[src/rtl/udar_pkg.sv]
// Shared definitions for the scanning range-finder controller.
//   scan_state_t : sweep FSM states
//   CAP_LEN_DEF  : default width of a measured range length
//   ANG_LEN_DEF  : default width of a servo angle code
//   cnt_width()  : width of the shared settle/measure down-counter
package udar_pkg;

    typedef enum logic [2:0] {
        ST_IDLE,
        ST_SETTLE,
        ST_MEASURE,
        ST_EMIT,
        ST_STEP
    } scan_state_t;

    localparam int CAP_LEN_DEF = 8;
    localparam int ANG_LEN_DEF = 8;

    // The counter must hold the larger of the two load values.
    function automatic int cnt_width(input int settle, input int meas_to);
        int longest;
        longest = (settle > meas_to) ? settle : meas_to;
        return $clog2(longest + 1);
    endfunction

endpackage

[src/rtl/scan_ctrl_cyc_timer.sv]
// cyc_timer: loadable down-counter with a one-cycle expire indication.
//   clk      : system clock
//   rst      : asynchronous active-low reset
//   load     : load load_val this cycle (takes priority over counting)
//   load_val : number of cycles until expire, counting the first loaded cycle
//   expire   : high during the last cycle of a loaded interval (count == 1)
// The count stops at zero, so expire fires once per load.
module cyc_timer #(
    parameter int W = 4
) (
    input  logic         clk,
    input  logic         rst,
    input  logic         load,
    input  logic [W-1:0] load_val,
    output logic         expire
);

    logic [W-1:0] cnt;

    // NOTE: sequential state is assigned with <= so every flop samples the
    // pre-edge value of its inputs regardless of statement order.
    always_ff @(posedge clk or negedge rst) begin
        if (!rst) begin
            cnt <= '0;
        end else if (load) begin
            cnt <= load_val;
        end else if (cnt != '0) begin
            cnt <= cnt - W'(1);
        end
    end

    assign expire = (cnt == W'(1));

endmodule

[src/rtl/scan_ctrl.sv]
// scan_ctrl: servo sweep controller for a ranging sensor.
// Steps a servo angle, waits for it to settle, runs one range measurement
// (with timeout) and hands out one {angle, length, timeout} record per
// angle over a valid/ready interface.
//   clk        : system clock
//   rst        : asynchronous active-low reset
//   start/stop : single-cycle sweep start / stop requests
//   meas_en    : enable to the ranging driver (high while measuring)
//   meas_done  : measurement-complete pulse, meas_len valid with it
//   angle      : servo angle code
//   busy       : high in any state except IDLE
//   out_valid/out_ready, out_angle/out_len/out_to : result record
// Build option: define SCAN_CTRL_PINGPONG_EN for an up/down sweep;
// otherwise the angle wraps from ANG_MAX back to 0.
module scan_ctrl
    import udar_pkg::*;
#(
    parameter int CAP_LEN = CAP_LEN_DEF,
    parameter int ANG_LEN = ANG_LEN_DEF,
    parameter int ANG_MAX = 180,
    parameter int SETTLE  = 1000,
    parameter int MEAS_TO = 4096
) (
    input  logic               clk,
    input  logic               rst,
    input  logic               start,
    input  logic               stop,
    output logic               meas_en,
    input  logic               meas_done,
    input  logic [CAP_LEN-1:0] meas_len,
    output logic [ANG_LEN-1:0] angle,
    output logic               busy,
    output logic               out_valid,
    input  logic               out_ready,
    output logic [ANG_LEN-1:0] out_angle,
    output logic [CAP_LEN-1:0] out_len,
    output logic               out_to
);

    localparam int                 CNT_W   = cnt_width(SETTLE, MEAS_TO);
    localparam logic [ANG_LEN-1:0] ANG_TOP = ANG_LEN'(ANG_MAX);

    scan_state_t        state, state_nxt;
    logic               run_ok;
    logic               stop_pend;
    logic               tmr_load;
    logic [CNT_W-1:0]   tmr_val;
    logic               tmr_expire;
    logic [ANG_LEN-1:0] angle_nxt;
    logic               sweep_go;
    logic               stop_now;

    // Held low through reset and for the first edge after release, so the
    // FSM cannot leave IDLE on the very first cycle.
    always_ff @(posedge clk or negedge rst) begin
        if (!rst) begin
            run_ok <= 1'b0;
        end else begin
            run_ok <= 1'b1;
        end
    end

    assign sweep_go = start && !stop && run_ok;
    assign stop_now = stop_pend || stop;

    // One timer serves both SETTLE and MEASURE; it is reloaded on every
    // entry into either state.
    cyc_timer #(.W(CNT_W)) u_timer (
        .clk      (clk),
        .rst      (rst),
        .load     (tmr_load),
        .load_val (tmr_val),
        .expire   (tmr_expire)
    );

    always_ff @(posedge clk or negedge rst) begin
        if (!rst) begin
            state <= ST_IDLE;
        end else begin
            state <= state_nxt;
        end
    end

    // NOTE: every signal driven here gets a default first, so no path can
    // leave a value unassigned and infer a latch.
    always_comb begin
        state_nxt = state;
        tmr_load  = 1'b0;
        tmr_val   = '0;
        unique case (state)
            ST_IDLE: begin
                if (sweep_go) begin
                    state_nxt = ST_SETTLE;
                    tmr_load  = 1'b1;
                    tmr_val   = CNT_W'(SETTLE);
                end
            end
            ST_SETTLE: begin
                if (tmr_expire) begin
                    state_nxt = ST_MEASURE;
                    tmr_load  = 1'b1;
                    tmr_val   = CNT_W'(MEAS_TO);
                end
            end
            ST_MEASURE: begin
                if (meas_done || tmr_expire) begin
                    state_nxt = ST_EMIT;
                end
            end
            ST_EMIT: begin
                if (out_ready) begin
                    state_nxt = stop_now ? ST_IDLE : ST_STEP;
                end
            end
            ST_STEP: begin
                state_nxt = ST_SETTLE;
                tmr_load  = 1'b1;
                tmr_val   = CNT_W'(SETTLE);
            end
            default: state_nxt = ST_IDLE;
        endcase
    end

`ifdef SCAN_CTRL_PINGPONG_EN
    logic dir_up;
    logic dir_nxt;

    // Endpoints are visited once per turnaround: the step that reaches an
    // end flips direction on the following step.
    always_comb begin
        angle_nxt = angle;
        dir_nxt   = dir_up;
        if (dir_up) begin
            if (angle == ANG_TOP) begin
                angle_nxt = angle - ANG_LEN'(1);
                dir_nxt   = 1'b0;
            end else begin
                angle_nxt = angle + ANG_LEN'(1);
            end
        end else begin
            if (angle == '0) begin
                angle_nxt = ANG_LEN'(1);
                dir_nxt   = 1'b1;
            end else begin
                angle_nxt = angle - ANG_LEN'(1);
            end
        end
    end

    always_ff @(posedge clk or negedge rst) begin
        if (!rst) begin
            dir_up <= 1'b1;
        end else if (state == ST_IDLE && sweep_go) begin
            dir_up <= 1'b1;
        end else if (state == ST_STEP) begin
            dir_up <= dir_nxt;
        end
    end
`else
    always_comb begin
        angle_nxt = (angle == ANG_TOP) ? '0 : angle + ANG_LEN'(1);
    end
`endif

    // Angle holds in IDLE after a stop; only reset or a new start clears it.
    always_ff @(posedge clk or negedge rst) begin
        if (!rst) begin
            angle <= '0;
        end else if (state == ST_IDLE && sweep_go) begin
            angle <= '0;
        end else if (state == ST_STEP) begin
            angle <= angle_nxt;
        end
    end

    // Record capture; done on the timeout cycle still counts as a result.
    always_ff @(posedge clk or negedge rst) begin
        if (!rst) begin
            out_angle <= '0;
            out_len   <= '0;
            out_to    <= 1'b0;
        end else if (state == ST_MEASURE) begin
            if (meas_done) begin
                out_angle <= angle;
                out_len   <= meas_len;
                out_to    <= 1'b0;
            end else if (tmr_expire) begin
                out_angle <= angle;
                out_len   <= '1;
                out_to    <= 1'b1;
            end
        end
    end

    // A stop while busy is remembered until the current record is handed off.
    always_ff @(posedge clk or negedge rst) begin
        if (!rst) begin
            stop_pend <= 1'b0;
        end else if (state_nxt == ST_IDLE) begin
            stop_pend <= 1'b0;
        end else if (state != ST_IDLE && stop) begin
            stop_pend <= 1'b1;
        end
    end

    assign meas_en   = (state == ST_MEASURE);
    assign busy      = (state != ST_IDLE);
    assign out_valid = (state == ST_EMIT);

endmodule

[config.mk]
export PLATFORM = asap7
export DESIGN_NAME = scan_ctrl
export DESIGN_NICKNAME = d
export VERILOG_FILES = /design/src/rtl/udar_pkg.sv /design/src/rtl/scan_ctrl_cyc_timer.sv /design/src/rtl/scan_ctrl.sv
export SDC_FILE = /design/constraint.sdc
export NUM_CORES = 1
export LEC_CHECK = 0
export BUFFER_PORTS_ARGS = -buffer_cell BUFx2_ASAP7_75t_R
export CAP_MARGIN = 30
export CORE_UTILIZATION = 45
export CORNER = BC
export DETAILED_ROUTE_END_ITERATION = 10
export PLACE_DENSITY = 0.77
export SYNTH_ARGS = -nofsm -noshare
export SYNTH_HDL_FRONTEND = slang
export SYNTH_SLANG_ARGS = --single-unit
[constraint.sdc]
# times in ps, capacitances in fF
create_clock -name clk -period 540 [get_ports clk]
set_input_delay 27 -clock clk [delete_from_list [all_inputs] [get_ports clk]]
set_output_delay 27 -clock clk [all_outputs]
set_load 1 [all_outputs]
== Word level (Yosys, flattened, before mapping) ==
Index checks and enable logic that the tools add are counted.

* Output and inout port bits: 28
* Register bits: 43
* Logic and storage cells: 57
* Input bits: 14

* Equal/unequal tests: 6
* Muxes and demuxes: 25
* Reduce and logical (&&, ||, !) cells: 16
* Add/sub/neg operators: 2

{| class="wikitable"
|+ Operators by type and width
! operator !! count
|-
| $mux 8 || 7
|-
| $mux 13 || 3
|-
| $pmux 13 s3 || 1
|-
| $mux 3 || 5
|-
| $pmux 3 s5 || 1
|-
| $eq 13x1->1 const B || 1
|-
| $reduce_bool 13->1 || 1
|-
| $sub 13x1->13 const B || 1
|-
| $mux 10 || 1
|-
| $add 8x1->8 const B || 1
|-
| $eq 8x8->1 const B || 1
|-
| $reduce_bool 2->1 || 4
|-
| $eq 3x2->1 const B || 2
|-
| $logic_not 3->1 || 2
|-
| $mux 1 || 6
|-
| $logic_and 1x1->1 || 4
|-
| $eq 3x1->1 const B || 1
|-
| $eq 3x3->1 const B || 1
|-
| $pmux 1 s3 || 1
|-
| $reduce_bool 3->1 || 1
|-
| $logic_or 1x1->1 || 2
|-
| $reduce_and 2->1 || 1
|-
| $logic_not 1->1 || 1
|}

== Logic depth before layout (Yosys ltp) ==
Gate-level depths: netlist of run 1.

* Depth in word-level cells: 7
* Gate-level depth with buffers: 8
* Depth with buffers taken out: 5

== Hierarchy ==
Synthesis of run 1 repeated with hierarchy kept, for this count alone.

* Cells, all modules: 246
* Area total of the unflattened synthesis: 35.415 µm²

{| class="wikitable"
|+ By module, submodules not included
! module !! cells an instance !! times used !! area each (µm²) !! seq. area each (µm²)
|-
| scan_ctrl || 166 || 1 || 23.561 || 11.372
|-
| cyc_timer || 80 || 1 || 11.854 || 4.928
|}

== Worst setup path after synthesis of run 1 ==
No wires, ideal clock.

* Path kind: reg-to-reg
* From: reg u_timer.cnt[11]
* To: reg stop_pend
* Slack: 333.0 ps
* Period minus slack after synthesis: 207.0 ps
* Data required time: 525.3 ps
* Cell stages (with the launch flop): 8
* Data arrival time: 192.3 ps
* Buffers on the path: 2
* Setup time: 14.7 ps
* Cell sequence: DFFASRHQNx1 -> AND3x1 -> AND5x2 -> AO21x1 -> BUFx6f -> AO221x1 -> BUFx6f -> OA31x2

* Longest elaborated chain between the ends: 6
* Elaborated cells between the ends (all ways): 8
* Classes of those cells: 1 x eq/ne; 4 x mux; 3 x reduce/logical

{| class="wikitable"
|+ RTL lines
! item !! line !! source
|-
| start: declaration || scan_ctrl_cyc_timer.sv:18 || <nowiki>logic [W-1:0] cnt;</nowiki>
|-
| start signal: assignment || scan_ctrl_cyc_timer.sv:26 || <nowiki>cnt <= load_val;</nowiki>
|-
| start signal: assignment || scan_ctrl_cyc_timer.sv:28 || <nowiki>cnt <= cnt - W'(1);</nowiki>
|-
| $eq 13x1->1 (*) || scan_ctrl_cyc_timer.sv:32 || <nowiki>assign expire = (cnt == W'(1));</nowiki>
|-
| $logic_or 1x1->1 || scan_ctrl.sv:106 || <nowiki>if (meas_done || tmr_expire) begin</nowiki>
|-
| $mux 3 || scan_ctrl.sv:106 ||
|-
| $pmux 3 s5 (*) || scan_ctrl.sv:90 || <nowiki>unique case (state)</nowiki>
|-
| via state_nxt[0] || scan_ctrl.sv:43 || <nowiki>scan_state_t state, state_nxt;</nowiki>
|-
| $logic_not 3->1 (*) || scan_ctrl.sv:199 || <nowiki>end else if (state_nxt == ST_IDLE) begin</nowiki>
|-
| $mux 1 / $reduce_bool 2->1 (equally long branches) || -- ||
|-
| end signal: assignment || scan_ctrl.sv:198 || <nowiki>stop_pend <= 1'b0;</nowiki>
|-
| end signal: assignment || scan_ctrl.sv:200 || <nowiki>stop_pend <= 1'b0;</nowiki>
|-
| end signal: assignment || scan_ctrl.sv:202 || <nowiki>stop_pend <= 1'b1;</nowiki>
|-
| end: declaration || scan_ctrl.sv:45 || <nowiki>logic stop_pend;</nowiki>
|}

The timed path passes the listed nets; every way through them passes the cells marked *.
A chain may end at the register's enable or synchronous reset.

== Final worst setup path of run 1 ==
* From: reg u_timer.cnt[10]
* To: reg out_len[7]

* Longest elaborated chain between the ends: 3

{| class="wikitable"
|+ RTL lines
! item !! line !! source
|-
| $eq 13x1->1 || scan_ctrl_cyc_timer.sv:32 ||
|-
| $reduce_bool 2->1 (no line) || -- ||
|-
| $reduce_and 2->1 (no line) || -- ||
|-
| end signal: assignment || scan_ctrl.sv:185 || <nowiki>out_len <= meas_len;</nowiki>
|-
| end: declaration || scan_ctrl.sv:36 || <nowiki>output logic [CAP_LEN-1:0] out_len,</nowiki>
|}

Every way passes these cells.

==> qor.yml, run 1 <==
path_cells: "AND3x1 -> AND5x2 -> AO21x1 -> NAND2x2 -> AOI22x1"
diodes: 0
die_h_um: 10.61
viasPerCell: 6.178
fin_crit_ps: 256.6
internal_power_mw: 0.1129
p_switching_mw: 0.04956
fin_skew_ps: 4.347
numPortBuffers: 41
rows: 31
slew_headroom: 0.5706
wire_per_inst_um: 1.576
num_vias: 2360
synthTopCellsByCount: "INVx1 (50), DFFASRHQNx1 (43), AND3x1 (17)"
path_clk_slew_ps: 29
dp_hpwl_um: 447.1
drive_above_1_share: 0.2906
clk_path_buf_depth: 2
clock.fmax_mhz: 3897
grt_pass1_vias: 2088
min_path_cells: 3
place_ws_ps: 293.9
drcViolationCount: 0
routed_wl_um: 602
synth-warning-count: 1
power.leakage_nw: 21.72
num-fill-cells: 381
gp_congestion: 0.5702
hold-worst-slack_ps: 4.262
rrSetupSlack_ps: 283
synth_ff_type: "DFFASRHQNx1"
cp.arrival_ps: 284
grt_pass1_wl_um: 954
area_growth_pct: 20.60
yosysSeqAreaShare: 0.4891
setup_tns_ps: 0
yosysUniqueCellTypes: 28
hold_end: "state[2]"
status: "completed"
post-cts-setup-buffers: 0
multiInputGateArea_um2: 13.56
numCtsBuffers: 5
nets: 333
endpoint_kind: "flip-flop"
grt_max_degree: 44
worst_pin_slew_ps: 137.4
ys_top_cells_by_area: "DFFASRHQNx1 (49%), INVx1 (6.6%), OA21x2 (4.6%)"
slowest_stage: "DFFASRHQNx1"
seq_area_um2: 16.30
finalCritPeriodShare: 0.4751
cts_root_buf: "BUFx2"
min_from: "stop"
path_class: "reg2reg"
r2r_end: "out_len[7]"
synth.top_cell.area_share: 0.4891
synthesis.area_um2: 33.33
die_w_um: 10.61
synth_largest_area_cell: "DFFASRHQNx1"
cts_sinks: 43
clkPwrFrac: 0.428
ir_worst_vdd_uv: 1091
finalHoldViolations: 0
setup_violations: 0
first_pass_iters: 3
synthArstFlopShare: 1.000
yosysMostFrequentCell: "INVx1"
max-cap-violations: 0
required_ps: 567
clk-insertion-delay-late_ps: 41
start_kind: "flip-flop"
cts_tree: "built"
rsz0062_at_grt: "false"
drv_slew: 0
power.share.switching: 0.3051
h-tree-depth: 2
core_um2: 71.41
m3WireLength_um: 276
power.density_nw_per_um2: 4041
die_area_um2: 112.5
ioPinCount: 42
critPathMaxStageDelay_ps: 67
ant_nets: 0
grt_usage: 0.06600
pwr-share-seq: 0.504
pwr-share-comb: 0.069
drt-m2-wl_um: 230
fin_ws_ps: 283.4
synthCells: 232
start_util: 0.4667
synth-seq-cells: 43
timing.rr.start: "u_timer.cnt[10]"
synth_area_per_cell_um2: 0.1437
grt_remaining_overflow: 0
drtIter0Drc: 53
crit_path_max_fanout: 16
hold_path.class: "in2reg"
ff2ff_path_depth: 5
dr_wl_m4_um: 69
==> layer usage <==
layer	vias to the layer above	track usage	part of all wire
M6	0	0	0
M2	1293	0.1571	0.38
M5	0	0.02831	0.043
M4	25	0.02068	0.11
M1	907	-	-
M3	135	0.1200	0.46
M7	-	0	0
==> worst max-delay path: cells and delay by family, from the launching register on <==
kind / cells / cell delay, ps
AO/OA/AOI/OAI: 2 / 59
flip-flops: 1 / 67
AND/OR/NAND/NOR: 3 / 108
==> repair_timing <==
action	4_1_cts	5_1_grt
gates resized for setup	0	0
hold buffers	9	0
endpoints found under the hold margin	9	0
==> cells in the final DEF, fill, tap and decap left out, drive strengths merged <==
master	n
AO33	2
DFFASRHQN	43
AND4	5
OA31	2
XNOR2	5
NAND3	3
NOR2	6
OR5	4
NAND2	8
OA21	15
AOI22	8
AOI21	3
AND2	7
OAI21	4
OR2	1
AO221	2
INV	52
OA211	1
OR4	8
TIEHI	44
BUF	56
OR3	5
AND3	17
AO21	16
AND5	3
==> how the worst max path moves through the flow <==
stage,startpoint,to,cells after the start
2_1_floorplan,u_timer.cnt[11],stop_pend,7
3_3_place_gp,u_timer.cnt[10],out_len[1],5
3_5_place_dp,u_timer.cnt[10],out_len[7],5
4_1_cts,u_timer.cnt[10],out_len[7],5
5_1_grt,u_timer.cnt[10],out_len[7],5
6_report,u_timer.cnt[10],out_len[7],5
==> through the flow <==
step                      cell area (µm²)  std cells  power (mW)  utilization
final                               40.20        382      0.1624       0.5629
after floorplan                     35.21        275     0.08958            -
after CTS                           40.20        382      0.1640       0.5629
after detailed placement            38.77        365     0.09420       0.5429
after global routing                40.20        382      0.1678       0.5629
after global placement              38.77        365     0.09412       0.5429
==> state kept, by name, indices dropped and copies added (netlist names) <==
name,flops
run_ok,1
u_timer.cnt,13
state,3
out_angle,8
angle,8
stop_pend,1
out_len,8
out_to,1
==> area by class of cell <==
type | instances | share of cell area
Sequential cell | 43 | 0.4055
Multi-Input combinational cell | 125 | 0.3373
Timing Repair Buffer | 50 | 0.09068
Inverter | 50 | 0.05441
Tie cell | 44 | 0.04788
Tap cell | 62 | 0.04498
Clock buffer | 6 | 0.01487
Clock inverter | 2 | 0.004353
==> power by group through the flow <==
stage / clock network [mW] / logic (mW) / registers, mW
after global placement: 0 / 0.00959 / 0.0845
final: 0.0695 / 0.0111 / 0.0818
after floorplan: 0 / 0.00514 / 0.0844
after detailed placement: 0 / 0.00966 / 0.0845
after CTS: 0.0711 / 0.0111 / 0.0818
after global routing: 0.0740 / 0.0119 / 0.0819
==> cell families (layout without fill, tap and decap cells) <==
group	Yosys count	after routing	share of synthesized area
and+or+nand+nor	67	67	0.2012
xor gates and xnor gates	5	5	0.02406
other	1	44	0.001312
DFF	43	43	0.4891
buffers and inverters	63	108	0.1028
AOI/OAI and AO/OA	53	53	0.1815
(Power assumes the default switching activity.)
==> inputs of run 2 (changes only) <==
Clock period 540 ps to 260 ps, I/O delays scaled along.
==> run 2 against run 1 <==
First-iteration DRC count increased by 25%. Clock skew increased by 0.14 ps. Worst hold slack got worse by 1.4 ps. Non-clock buffer count increased by 13. Flip-flop and latch count unchanged. Via count increased by 2.3%. Sequential share of layout area decreased by 0.91 points. Die area unchanged. Cell area increased by 2.3%. Clock-buffer cell count unchanged. Total power increased by 100%. Largest cell class unchanged.
==> qor.yml, run 2 (same netlist as run 1, synthesis figures left out) <==
path_clk_slew_ps: 30
setup_violations: 0
diodes: 0
power.leakage_nw: 22.41
power.share.switching: 0.3076
first_pass_iters: 3
ctsResizeCount: 0
rows: 31
path_class: "reg2reg"
drive_above_1_share: 0.3183
numCtsBuffers: 5
cts_sinks: 43
setup_tns_ps: 0
clock.fmax_mhz: 4396
fin_ws_ps: 32.54
endpoint_kind: "flip-flop"
drv_slew: 0
grt_pass1_vias: 2248
cts_root_buf: "BUFx2"
h-tree-depth: 2
crit_path_max_fanout: 16
slew_headroom: 0.5732
m3WireLength_um: 288
finalHoldViolations: 0
status: "completed"
largest_reg_flops: 13
finalCritPeriodShare: 0.8749
max-cap-violations: 0
grt_remaining_overflow: 0
worst_pin_slew_ps: 136.6
die_area_um2: 112.5
core_um2: 71.41
grt_pass1_wl_um: 999
internal_power_mw: 0.2279
clkPwrFrac: 0.404
viasPerCell: 6.114
fin_util: 0.5757
rsz0062_at_grt: "false"
start_util: 0.4667
wire_per_inst_um: 1.501
grt_usage: 0.06757
required_ps: 287
cp.arrival_ps: 254
area_growth_pct: 23.36
drcViolationCount: 0
ioPinCount: 42
dr_wl_m4_um: 60
clk-insertion-delay-late_ps: 41
fin_skew_ps: 4.490
ant_nets: 0
drt-m2-wl_um: 218
die_w_um: 10.61
start_kind: "flip-flop"
fin_crit_ps: 227.5
hold_path.class: "in2reg"
num_vias: 2415
pwr-share-comb: 0.080
numPortBuffers: 41
routed_wl_um: 593
power.density_nw_per_um2: 8007
drtIter0Drc: 66
p_switching_mw: 0.1013
dp_hpwl_um: 438.2
ir_worst_vdd_uv: 2059
mostFrequentLayoutCells: "BUFx2 (66), INVx1 (50), TIEHIx1 (44)"
dr.max_layer_used: "M5"
die_h_um: 10.61
grt_max_degree: 44
nets: 346
cts_tree: "built"
pwr-share-seq: 0.516
clk_path_buf_depth: 2
regMostFlops: "u_timer.cnt"
place_ws_ps: 40.27
gp_congestion: 0.5533
mostFrequentLayoutCell: "BUFx2"
## run 2: cell types whose count changed in the layout (fill, tap and decap cells not counted)
cell    change
BUFx12      -1
BUFx2      +11
BUFx3       +2
BUFx8       +1
## run 2: final timing paths
check / startpoint / endpoint / slack (ps) / depth (start not counted)
worst max-delay path: u_timer.cnt[6] / out_len[5] / 33 / 5
worst min-delay path: stop / stop_pend / 3 / 3
worst max register to register: u_timer.cnt[6] / out_len[5] / 33 / 5
worst min register to register: out_len[5] / out_len[5] / 38 / 1
max in group asynchronous: rst / u_timer.cnt[5] / 226 / 2
min in group asynchronous: rst / angle[1] / 5 / 2
## run 2: timing repair
action / in CTS / in global routing
setup buffers: 0 / 0
hold endpoints to repair: 53 / 0
setup endpoints to repair: 0 / 0
hold buffers: 20 / 0
## run 2: area by class of cell
| class | count | area (µm²) |
|---|---|---|
| Clock buffer | 6 | 0.5395 |
| Clock inverter | 2 | 0.1750 |
| Fill cell | 389 | 30.30 |
| Inverter | 50 | 2.187 |
| Multi-Input combinational cell | 125 | 13.56 |
| Sequential cell | 43 | 16.30 |
| Tap cell | 62 | 1.808 |
| Tie cell | 44 | 1.925 |
| Timing Repair Buffer | 63 | 4.622 |
## run 2: power by group through the flow
stage                     logic, mW  registers (mW)  clock network [mW]
final                        0.0265           0.170               0.133
after global routing         0.0282           0.170               0.142
after CTS                    0.0262           0.170               0.136
after detailed placement     0.0199           0.176                   0
after global placement       0.0199           0.176                   0
after floorplan              0.0107           0.175                   0
## run 2: critical path: stages (launching register included)
cell,delay [ps]
DFFASRHQNx1,59
AND3x1,27
AND5x2,31
AO21x1,37
NAND2x2,36
AOI22x1,19
## run 2: layer usage
layer | vias to the layer above | GRT usage
M1 | 933 | -
M2 | 1307 | 0.1521
M3 | 146 | 0.1314
M4 | 29 | 0.02032
M5 | 0 | 0.02831
M6 | 0 | 0
M7 | - | 0
## run 2: metrics by stage
| step | instance area, µm² | instances | hold WS [ps] | power, mW |
|---|---|---|---|---|
| after floorplan | 35.21 | 275 | -3.904 | 0.1860 |
| after global placement | 38.94 | 367 | 27.31 | 0.1954 |
| after detailed placement | 38.94 | 367 | 27.51 | 0.1955 |
| after CTS | 41.12 | 395 | 2.038 | 0.3324 |
| after global routing | 41.12 | 395 | 0.5304 | 0.3406 |
| final | 41.12 | 395 | 2.884 | 0.3292 |
==> inputs of run 3 (changes only) <==
Clock period 260 ps to 210 ps, I/O delays scaled along.
==> run 3 against run 2 <==
The flow now finishes with violations (negative hold slack). Flip-flop and latch count unchanged. Wire length rose by 5.7%. Clock skew fell by 0.64 ps. Die area unchanged. Total power grew 32%. Sequential share of layout area is 1.4 points lower. Critical path depth down 1. Critical path type is now reg2out. Largest power group unchanged.
==> qor.yml, run 3 (same netlist as run 1, synthesis figures left out) <==
violations: "negative hold slack"
finalHoldViolations: 3
hold-worst-slack_ps: -2.928
drv_slew: 0
power.leakage_nw: 24.44
clk-insertion-delay-late_ps: 40
nets: 362
numCtsBuffers: 5
grt_max_degree: 44
rows: 31
first_pass_iters: 4
core_um2: 71.41
mostFrequentLayoutCell: "BUFx2"
stdcell_count: 411
required_ps: 200
grt_usage: 0.07128
cts_sinks: 43
cp.arrival_ps: 190
cts_tree: "built"
hold_path.class: "in2async"
num-fill-cells: 364
drive_above_1_share: 0.3496
setup_violations: 0
cts_root_buf: "BUFx2"
grt_remaining_overflow: 0
fin_skew_ps: 3.850
regMostFlops: "u_timer.cnt"
placed_area_um2: 40.26
die_area_um2: 112.5
ir_worst_vdd_uv: 3624
largest_reg_flops: 13
slew_headroom: 0.5165
grtUsagem3: 0.1381
start_kind: "flip-flop"
dp_hpwl_um: 468.1
setup_tns_ps: 0
grt_util_m4: 0.01778
rsz0062_at_grt: "false"
area_growth_pct: 27.91
endpoint_kind: "output port"
num_vias: 2552
path_class: "reg2out"
numPortBuffers: 41
ioPinCount: 42
placed_cells: 382
die_w_um: 10.61
wire_per_inst_um: 1.526
mostFrequentLayoutCells: "BUFx2 (67), INVx1 (50), TIEHIx1 (44)"
die_h_um: 10.61
h-tree-depth: 2
ant_nets: 0
fin_area_um2: 42.63
viasPerCell: 6.209
crit_path_max_fanout: 9
clk_path_buf_depth: 2
drtIter0Drc: 65
gp_congestion: 0.5400
diodes: 0
grt_pass1_vias: 2275
routed_wl_um: 627
grt_pass1_wl_mm: 1.042
gr-max-usage-layer: "M2"
status: "finished, violations left"
start_util: 0.4667
grt_use_m2: 0.1640
worst_pin_slew_ps: 154.7
clock.fmax_mhz: 4995
drcViolationCount: 0
power.density_nw_per_um2: 10170
max-cap-violations: 0
fin_crit_ps: 200.2
path_clk_slew_ps: 29
power_mw: 0.4335
finalCritPeriodShare: 0.9533
## run 3: repair_timing
action,CTS,global route
hold buffers,21,0
hold endpoints to repair,54,0
setup endpoints to repair,0,0
setup buffers,0,0
gates resized for setup,0,0
## run 3: routing by layer
layer	wire length, µm	vias up
M7	0	-
M6	0	0
M5	28	0
M4	85	27
M3	297	193
M2	216	1367
M1	-	965
## run 3: cell type report
cell class | instances | area [µm²] | share of cell area
clock buffer | 7 | 0.7727 | 0.01813
tie | 44 | 1.925 | 0.04514
tap | 62 | 1.808 | 0.04241
inverter | 50 | 2.187 | 0.05130
multi-input combinational | 125 | 13.56 | 0.3181
timing repair buffer | 79 | 6.007 | 0.1409
clock inverter | 1 | 0.07290 | 0.001710
sequential | 43 | 16.30 | 0.3824
## run 3: path summary, 6_finish.rpt
kind                                      start  slack [ps]  cells after the start              to
max in group asynchronous                   rst         170                      2  u_timer.cnt[9]
worst min-delay path                        rst          -3                      2        angle[3]
min in group clk                    meas_len[1]           3                      5      out_len[1]
worst max register to register  u_timer.cnt[12]          16                      6    out_angle[2]
worst max-delay path                   state[1]          10                      4         meas_en
worst min register to register       out_len[4]          38                      1      out_len[4]
## run 3: stage by stage
step                        util  setup slack (ps)
after floorplan                -             2.992
after global placement    0.5637             24.79
after detailed placement  0.5637             21.28
after CTS                 0.5970             9.980
after global routing      0.5970             3.433
final                     0.5970             9.803
## run 3: report_power, final
group / switching (mW) / leakage [nW] / internal, mW
clock: 0.101 / 0.647 / 0.0887
combinational: 0.0216 / 18.9 / 0.0121
sequential: 0.000301 / 4.89 / 0.210
total: 0.123 / 24.4 / 0.311
## run 3: worst max-delay path: stages (launching register included)
cell and delay (ps):
DFFASRHQNx1 54, INVx1 19, AND3x1 34, BUFx3 24
BUFx2 16
